<file path="config.mk">
export PLATFORM = ihp-sg13g2
export DESIGN_NAME = print_sink
export DESIGN_NICKNAME = d
export VERILOG_FILES = /design/src/rtl/print_sink.sv
export SDC_FILE = /design/constraint.sdc
export NUM_CORES = 1
export LEC_CHECK = 0
export ABC_AREA = 1
export ABC_CLOCK_PERIOD_IN_PS = 1700
export BUFFER_PORTS_ARGS = -buffer_cell sg13g2_buf_2
export CAP_MARGIN = 25
export CORE_MARGIN = 24
export CORE_UTILIZATION = 60
export DETAILED_ROUTE_END_ITERATION = 10
export PLACE_DENSITY_LB_ADDON = 0.2
export SLEW_MARGIN = 10
export SYNTH_ARGS = -nofsm -noshare
export SYNTH_HDL_FRONTEND = slang
export SYNTH_SLANG_ARGS = --single-unit
</file>
<file path="constraint.sdc">
create_clock -name clock -period 1.7 [get_ports clock]
set_clock_uncertainty 0.05 [all_clocks]
set_input_delay 0.34 -clock clock [delete_from_list [all_inputs] [get_ports clock]]
set_output_delay 0.34 -clock clock [all_outputs]
set_load 0.005 [all_outputs]
</file>
<file path="src/rtl/print_sink.sv">
// print_sink: queues {a,b} pairs from the CPU's PRINT op and renders each pair
// as an ASCII line "a, b\r\n" on a valid/ready byte stream for the UART.
// Optional build macro PRINT_HEX_EN: two uppercase hex digits per value
// instead of decimal without leading zeros.
module print_sink #(
    parameter int DEPTH = 4,
    parameter int CW    = 3
) (
    input  logic          clock,
    input  logic          reset,
    input  logic          print_valid,
    input  logic [7:0]    print_a,
    input  logic [7:0]    print_b,
    output logic [7:0]    tx_data,
    output logic          tx_valid,
    input  logic          tx_ready,
    output logic          busy,
    output logic [CW-1:0] fifo_count,
    output logic          overflow
);
    localparam int PW = (DEPTH > 1) ? $clog2(DEPTH) : 1;
    localparam logic [CW-1:0] FULL_CNT = CW'(DEPTH);

    typedef enum logic [2:0] {IDLE, CONV_A, SEND_A, CONV_B, SEND_B} state_t;
    state_t state, state_nxt;

    logic [15:0]   mem [DEPTH];
    logic [PW-1:0] wr_ptr, rd_ptr;
    logic          full, push, pop, xfer, last_byte, conv_done, conv_step, next_value;
    logic [7:0]    work;     // value being converted; holds the ones digit afterwards
    logic [7:0]    b_reg;
    logic [3:0]    dig_h, dig_t, dig_o;
    logic [1:0]    ndig;
    logic [2:0]    idx;      // byte position within the current half-line

    // Map a digit value 0..15 onto '0'-'9' / 'A'-'F'.
    function automatic logic [7:0] to_ascii(input logic [3:0] d);
        if (d < 4'd10) return 8'h30 + {4'h0, d};
        else           return 8'h37 + {4'h0, d};
    endfunction

    // Byte at position i of a half-line: n digits (most significant first),
    // then the two trailing characters s0 and s1.
    function automatic logic [7:0] line_char(
        input logic [2:0] i, input logic [1:0] n,
        input logic [3:0] h, input logic [3:0] t, input logic [3:0] o,
        input logic [7:0] s0, input logic [7:0] s1);
        logic [2:0] nn;
        logic [7:0] c;
        nn = {1'b0, n};
        if (i < nn) begin
            case (nn - i)
                3'd3:    c = to_ascii(h);
                3'd2:    c = to_ascii(t);
                default: c = to_ascii(o);
            endcase
        end else if (i == nn) begin
            c = s0;
        end else begin
            c = s1;
        end
        return c;
    endfunction

    assign full       = (fifo_count == FULL_CNT);
    assign push       = print_valid && !full;
    assign pop        = (state == IDLE) && (fifo_count != '0);
    assign xfer       = tx_valid && tx_ready;
    assign last_byte  = (idx == ({1'b0, ndig} + 3'd1));
    assign conv_step  = ((state == CONV_A) || (state == CONV_B)) && !conv_done;
    assign next_value = (state == SEND_A) && xfer && last_byte;

`ifdef PRINT_HEX_EN
    assign dig_h     = 4'd0;
    assign dig_t     = work[7:4];
    assign dig_o     = work[3:0];
    assign ndig      = 2'd2;
    assign conv_done = 1'b1;
`else
    logic [3:0] hund_cnt, tens_cnt;

    assign dig_h     = hund_cnt;
    assign dig_t     = tens_cnt;
    assign dig_o     = work[3:0];
    assign ndig      = (hund_cnt != 4'd0) ? 2'd3 : ((tens_cnt != 4'd0) ? 2'd2 : 2'd1);
    assign conv_done = (work < 8'd10);

    // Count subtractions of 100 first, then of 10, one per cycle.
    always_ff @(posedge clock) begin
        if (pop || next_value) begin
            hund_cnt <= 4'd0;
            tens_cnt <= 4'd0;
        end else if (conv_step) begin
            if (work >= 8'd100) hund_cnt <= hund_cnt + 4'd1;
            else                tens_cnt <= tens_cnt + 4'd1;
        end
    end
`endif

    // FIFO storage write; the full check happens before any same-cycle pop.
    always_ff @(posedge clock) begin
        if (push) mem[wr_ptr] <= {print_a, print_b};
    end

    // Working value: load a on pop, reduce during decimal conversion, then load b.
    always_ff @(posedge clock) begin
        if (pop) begin
            work  <= mem[rd_ptr][15:8];
            b_reg <= mem[rd_ptr][7:0];
        end else if (next_value) begin
            work <= b_reg;
        end else if (conv_step) begin
            work <= work - ((work >= 8'd100) ? 8'd100 : 8'd10);
        end
    end

    // Control: pointers, occupancy, sticky overflow and byte index.
    always_ff @(posedge clock) begin
        if (reset) begin
            wr_ptr     <= '0;
            rd_ptr     <= '0;
            fifo_count <= '0;
            overflow   <= 1'b0;
            idx        <= 3'd0;
        end else begin
            if (push) wr_ptr <= wr_ptr + PW'(1);
            if (pop)  rd_ptr <= rd_ptr + PW'(1);
            case ({push, pop})
                2'b10:   fifo_count <= fifo_count + CW'(1);
                2'b01:   fifo_count <= fifo_count - CW'(1);
                default: fifo_count <= fifo_count;
            endcase
            if (print_valid && full) overflow <= 1'b1;
            if (xfer) idx <= last_byte ? 3'd0 : idx + 3'd1;
        end
    end

    // FSM state register.
    always_ff @(posedge clock) begin
        if (reset) state <= IDLE;
        else       state <= state_nxt;
    end

    // FSM next state and byte-stream outputs.
    always_comb begin
        state_nxt = state;
        tx_valid  = 1'b0;
        tx_data   = 8'h00;
        busy      = 1'b1;
        case (state)
            IDLE: begin
                busy = 1'b0;
                if (fifo_count != '0) state_nxt = CONV_A;
            end
            CONV_A: if (conv_done) state_nxt = SEND_A;
            SEND_A: begin
                tx_valid = 1'b1;
                tx_data  = line_char(idx, ndig, dig_h, dig_t, dig_o, 8'h2C, 8'h20);
                if (tx_ready && last_byte) state_nxt = CONV_B;
            end
            CONV_B: if (conv_done) state_nxt = SEND_B;
            SEND_B: begin
                tx_valid = 1'b1;
                tx_data  = line_char(idx, ndig, dig_h, dig_t, dig_o, 8'h0D, 8'h0A);
                if (tx_ready && last_byte) state_nxt = IDLE;
            end
            default: state_nxt = IDLE;
        endcase
    end
endmodule

</file>
==> results of run 1 <==
cell usage in the layout (no fill, tap or decap), drive strengths merged:
| master | netlist | final |
|---|---|---|
| a21o | 1 | 1 |
| a21oi | 61 | 61 |
| a22oi | 8 | 8 |
| and2 | 4 | 4 |
| and3 | 1 | 1 |
| buf | 34 | 151 |
| dfrbpq | 104 | 104 |
| inv | 84 | 92 |
| mux2 | 9 | 9 |
| nand2 | 125 | 125 |
| nand2b | 10 | 10 |
| nand3 | 17 | 17 |
| nand4 | 1 | 1 |
| nor2 | 84 | 84 |
| nor2b | 6 | 6 |
| nor3 | 24 | 24 |
| nor4 | 1 | 1 |
| o21ai | 103 | 103 |
| or2 | 1 | 1 |
| tiehi | 1 | 104 |
| tielo | 1 | 1 |
| xnor2 | 17 | 17 |
power by group through the flow:
| stage | registers, uW | logic (uW) | clock network (uW) |
|---|---|---|---|
| floorplan | 4780 | 2360 | 0 |
| finish | 4880 | 3710 | 1350 |
| CTS | 4870 | 3410 | 1350 |
| global placement | 4870 | 2930 | 0 |
| global route | 4950 | 4120 | 1460 |
| detailed placement | 4900 | 3080 | 0 |
critical path, delay by kind of cell (launching register included):
kind	cells	cell delay, ns
AO/OA/AOI/OAI	4	0.41
AND/OR/NAND/NOR	5	0.39
buffers and inverters	3	0.30
flip-flops	1	0.20
XOR/XNOR	1	0.14
logic make-up (layout without fill, tap and decap cells):
kind of cell / Yosys count / count (layout)
other: 2 / 105
DFF: 104 / 104
xor gates and xnor gates: 17 / 17
muxes: 9 / 9
buffers and inverters: 118 / 243
AOI/OAI and AO/OA: 173 / 173
and+or+nand+nor: 274 / 274
routing by layer:
| layer | global-route usage | wire length, um | up-vias |
|---|---|---|---|
| Metal2 | 0.232 | 10800 | 2326 |
| Metal5 | 0 | 22 | - |
| Metal1 | - | - | 2676 |
| Metal3 | 0.117 | 7270 | 214 |
| Metal4 | 0.00360 | 1210 | 5 |
what timing repair did:
| action | 4_1_cts | 5_1_grt |
|---|---|---|
| endpoints found under the setup margin | 12 | 30 |
| cloned | 0 | 0 |
| gates resized for setup | 30 | 32 |
| setup buffers | 46 | 26 |
| pin swaps | 25 | 20 |
final cells by class:
| type | instances | area share |
|---|---|---|
| clock inverter | 8 | 0.00356 |
| tie | 105 | 0.0624 |
| timing repair buffer | 134 | 0.0918 |
| inverter | 84 | 0.0385 |
| sequential | 104 | 0.418 |
| clock buffer | 17 | 0.0321 |
| multi-input combinational | 473 | 0.354 |
worst min-delay path by stage:
stage / from / to / slack [ns] / cells past startpoint
after CTS: reset / state[0] / 0.1 / 2
after floorplan: mem[0][14] / mem[0][14] / 0.22 / 2
final: reset / state[0] / 0.10 / 2
after detailed placement: mem[0][15] / mem[0][15] / 0.23 / 2
after global routing: reset / state[0] / 0.08 / 2
after global placement: mem[2][8] / mem[2][8] / 0.23 / 2
stage by stage:
stage | hold slack (ns) | instances | setup TNS (ns) | power [uW] | setup WS [ns]
after global routing | 0.0777 | 925 | -6.39 | 10500 | -0.628
after floorplan | 0.216 | 800 | 0 | 7140 | 0.141
final | 0.105 | 925 | -4.27 | 9940 | -0.497
after global placement | 0.228 | 859 | 0 | 7810 | 0.00101
after CTS | 0.0976 | 914 | -6.29 | 9630 | -0.408
after detailed placement | 0.231 | 859 | -1.14 | 7980 | -0.163
==> impl_metrics.py, run 1 <==
metrics = {
    "critical_path": {
        "r2r-end": "work[2]",
        "timing.rr.start": "dig_h[3]",
        "crit_slowest_cell": "dfrbpq_2",
        "cp_max_fo": 4,
        "cp.required_ns": 1.31,
        "critPathLaunch": "dig_h[3]",
        "critPathArrivalTime_ns": 1.81,
        "cp_cell_sequence": "nor2_1 -> nand2_2 -> nor2_2 -> xnor2_1 -> nand2_1 -> o21ai_1 -> o21ai_1 -> inv_1 -> buf_1 -> o21ai_1 -> nand2_1 -> o21ai_1 -> buf_2",
        "critical_path_class": "reg2out",
        "reg2reg_depth": 16,
        "setup.worst_path.end": "tx_data[1]",
        "setup.worst_path.start_class": "flop",
        "reg2reg_slack_ns": -0.14,
        "slowest_delay_ns": 0.20,
        "endpoint_kind": "primary output",
        "cpMostUsedCell": "o21ai_1",
    },
    "placed_design": {
        "portBuffers": 32,
        "hpwl_um": 14200,
        "gp_congestion": 0.463,
        "post_dp_cell_area_um2": 11200,
    },
    "power": {
        "p_leak_uw": 0.315,
        "p_int_uw": 6800,
        "comb_power_share": 0.373,
        "p_switching_uw": 3140,
        "switching_share": 0.316,
        "clkPwrFrac": 0.136,
        "seq_power_share": 0.491,
        "ir_drop_uv": 18500,
        "p_per_area_nw_per_um2": 814,
    },
    "yosys": {
        "synth-xor-area-share": 0.0246,
        "synth_largest_area_cell": "dfrbpq_1",
        "synth-compound-area-share": 0.160,
        "ys_seq_area_frac": 0.508,
        "synth_mux_area_frac": 0.0163,
        "post_synth.cell_area_avg_um2": 14.4,
        "synth_commonest_cells": "121 x nand2_1, 104 x dfrbpq_1, 103 x o21ai_1",
        "syn_area_um2": 10000,
        "synth.most_common_cell": "nand2_1",
        "synthFlopType": "dfrbpq_1",
        "synth_cell_types": 30,
        "syn_inst": 697,
        "synthSimpleGateAreaFrac": 0.215,
        "synth_area_leaders": "dfrbpq_1 51%, o21ai_1 9.3%, nand2_1 8.7%, nor2_1 5.6%, a21oi_1 5.2%",
        "synth_top_area_share": 0.508,
        "synth_comb_area_leader": "simple AND/OR/NAND/NOR gates",
        "yosysWarnings": 1,
        "ys_ff_latch": 104,
    },
    "global_route": {
        "grt_pass1_wl_um": 31300,
        "grt_pass1_vias": 5030,
        "antenna_found_initial": 0,
        "grt_max_degree": 17,
        "track_usage": 0.0848,
        "grt_overflow": 0,
    },
    "floorplan": {
        "die_area_um2": 31400,
        "die_w_um": 177,
        "coreArea_um2": 16100,
        "ios": 34,
        "die_h_um": 177,
        "tap_cells": 0,
        "start_util": 0.623,
        "rows": 33,
    },
    "clock_network": {
        "cts_buffer_depth": 2,
        "clk_pin_slew_worst_paths_ns": 0.04,
        "cts_root_buf": "buf_4",
        "htreeDepth": 4,
        "cts_tree": "done",
        "numCtsBuffers": 17,
        "ctsHoldBuffers": 0,
        "clock_latency_ns": 0.34,
        "cts_num_sinks": 104,
    },
    "layout": {
        "syn2layout_area_growth_pct": 21.7,
        "multiInputGateArea_um2": 4330,
        "largest_reg_flops": 64,
        "regArea_um2": 5100,
        "drive_above_1_share": 0.133,
        "stdcell_area_um2": 12200,
        "fillers": 713,
        "diodes": 0,
        "final_core_util": 0.759,
        "fin_nets": 939,
    },
    "status": {
        "status": "finished with violations",
        "violations": "fanout limit, setup timing",
    },
    "sta": {
        "period_share": 1.29,
        "fmax_mhz": 455,
        "worst_pin_slew_ns": 0.282,
        "rsz0062_at_grt": "yes",
        "finalSetupViolations": 17,
        "finalHoldViolCount": 0,
        "drv_fanout": 1,
        "relSlewSlack": 0.887,
        "maxSlewViolCount": 0,
        "setup_slack_ns": -0.497,
        "min_period_ns": 2.20,
    },
    "routing": {
        "drc_errors": 0,
        "drtPass1Iterations": 5,
        "ant_nets": 0,
        "wire_per_inst_um": 20.9,
        "avgViaCountPerCell": 5.64,
        "drt_iter0_drc": 381,
        "vias": 5221,
        "wirelength_um": 19300,
    },
    "worst_hold_path": {
        "hp-class": "in2reg",
    },
    "run": {
        "maxCapViolCount": 0,
    },
}
No activity file was read; power rests on OpenSTA's default activity.
==> run 2, diff against run 1 <==
BUFFER_PORTS_ARGS = unset   (was -buffer_cell sg13g2_buf_2)
DONT_BUFFER_PORTS = 1   (was unset)
==> run 2 against run 1 <==
  * The run still ends with fanout limit, setup timing unresolved
  * Cell area decreased by 4.4%
  * Largest cell class unchanged
  * Sequential power about the same
  * Non-clock buffer count decreased by 55
  * Hold slack got worse by 0.074 ns
  * First-iteration DRC count decreased by 24%
  * Die area unchanged
==> impl_metrics.py, run 2 (same netlist as run 1, synthesis figures left out) <==
metrics = {
    "status": {
        "status": "finished with violations",
        "violations": "fanout limit, setup timing",
    },
    "clock_network": {
        "cts_root_buf": "buf_4",
        "htreeDepth": 4,
        "cts_num_sinks": 104,
        "numCtsBuffers": 17,
        "clock_latency_ns": 0.33,
        "cts_buffer_depth": 2,
        "clk_pin_slew_worst_paths_ns": 0.04,
        "cts_tree": "done",
    },
    "floorplan": {
        "tap_cells": 0,
        "die_area_um2": 31400,
        "die_h_um": 177,
        "die_w_um": 177,
        "ios": 34,
        "start_util": 0.623,
        "coreArea_um2": 16100,
        "rows": 33,
    },
    "power": {
        "p_int_uw": 6540,
        "comb_power_share": 0.345,
        "p_switching_uw": 2870,
        "p_total_uw": 9420,
        "ir_drop_uv": 15500,
        "p_per_area_nw_per_um2": 806,
        "seq_power_share": 0.517,
        "switching_share": 0.305,
        "p_leak_uw": 0.337,
        "clkPwrFrac": 0.138,
    },
    "sta": {
        "worst_pin_slew_ns": 0.323,
        "relSlewSlack": 0.871,
        "fmax_mhz": 478,
        "drv_fanout": 1,
        "hold_ws_ns": 0.0310,
        "setup_slack_ns": -0.390,
        "setup_tns_ns": -3.17,
        "maxSlewViolCount": 0,
        "period_share": 1.23,
        "min_period_ns": 2.09,
        "finalSetupViolations": 13,
        "rsz0062_at_grt": "yes",
        "finalHoldViolCount": 0,
    },
    "layout": {
        "fin_nets": 884,
        "diodes": 0,
        "largest_reg_flops": 64,
        "layout_commonest_cell": "nand2_1",
        "final_core_util": 0.725,
        "drive_above_1_share": 0.0839,
        "fin_cells": 870,
        "layout_common_cells": "113 x nand2_1, 104 x tiehi, 103 x o21ai_1",
        "fillers": 752,
        "syn2layout_area_growth_pct": 16.4,
    },
    "critical_path": {
        "setup.worst_path.start_class": "flop",
        "cpMostUsedCell": "nor2_2",
        "cp.required_ns": 1.31,
        "slowest_delay_ns": 0.21,
        "endpoint_kind": "primary output",
        "crit_slowest_cell": "dfrbpq_2",
        "cp_max_fo": 4,
        "critical_path_class": "reg2out",
        "cp_cell_sequence": "nor2_2 -> nand2_2 -> nor2_2 -> nand2_2 -> a21oi_2 -> xnor2_1 -> o21ai_1 -> buf_1 -> nand2_1 -> nor2b_2 -> nor2_2 -> nor2_2 -> nor2_2",
        "critPathArrivalTime_ns": 1.70,
    },
    "routing": {
        "wire_per_inst_um": 20.4,
        "drt_iter0_drc": 289,
        "drc_errors": 0,
        "avgViaCountPerCell": 5.59,
        "wirelength_um": 17700,
        "ant_nets": 0,
        "drtPass1Iterations": 4,
        "vias": 4864,
    },
    "placed_design": {
        "portBuffers": 0,
        "gp_congestion": 0.464,
        "place_inst": 819,
        "hpwl_um": 13400,
    },
    "global_route": {
        "track_usage": 0.0770,
        "grt_overflow": 0,
        "grt_pass1_wl_um": 28300,
        "grt_pass1_vias": 4712,
        "antenna_found_initial": 0,
        "grt_max_degree": 17,
    },
    "run": {
        "maxCapViolCount": 0,
    },
    "worst_hold_path": {
        "hp-class": "in2reg",
    },
}
-- run 2: cell count changes in the layout (fill, tap and decap cells not counted), sizes merged --
cell / change
buf: -58
dlygate4sd3: +3
-- run 2: critical path: cells and delay by family, from the launching register on --
family,cells,cell delay (ns)
xor+xnor,1,0.16
compound gates,2,0.24
flops,1,0.21
simple gates,9,0.64
buf+inv,1,0.10
-- run 2: area by class of cell --
| class | count | area [um^2] | area share |
|---|---|---|---|
| Multi-Input combinational cell | 473 | 4270 | 0.365 |
| Timing Repair Buffer | 79 | 642 | 0.0550 |
| Tie cell | 105 | 762 | 0.0652 |
| Sequential cell | 104 | 5100 | 0.437 |
| Clock buffer | 17 | 392 | 0.0336 |
| Clock inverter | 8 | 43.5 | 0.00373 |
| Inverter | 84 | 470 | 0.0402 |
-- run 2: timing repair --
item                                    in CTS  in global routing
pin swaps                                   12                 13
resized for setup                           19                 19
hold buffers                                 2                  1
endpoints found under the setup margin       7                 25
setup buffers                               13                 10
endpoints found under the hold margin        2                  6
-- run 2: per-stage QoR --
stage | cell area [um^2] | worst slack [ns]
floorplan | 10800 | 0.141
global placement | 10900 | 0.0448
detailed placement | 10900 | -0.0685
CTS | 11500 | -0.356
global route | 11700 | -0.521
finish | 11700 | -0.390
-- run 2: routing by layer --
layer   wire [um]  global-route usage
Metal2      10000               0.208
Metal3       6840               0.109
Metal4        847             0.00288
Metal5          6                   0
-- run 2: power by group through the flow --
stage	clock (uW)	combinational [uW]	sequential, uW
after global routing	1420	3620	4940
final	1300	3250	4870
after global placement	0	2820	4870
after floorplan	0	2360	4780
after CTS	1330	3050	4870
after detailed placement	0	2940	4890
-- run 2: path summary, 6_finish.rpt --
check | depth (start not counted) | slack, ns | endpoint | start
setup reg to reg | 15 | -0.15 | work[2] | dig_h[2]
hold / removal | 1 | 0.03 | rd_ptr[1] | reset
hold reg to reg | 2 | 0.24 | mem[0][7] | mem[0][7]
setup / recovery | 13 | -0.39 | tx_data[2] | dig_h[2]
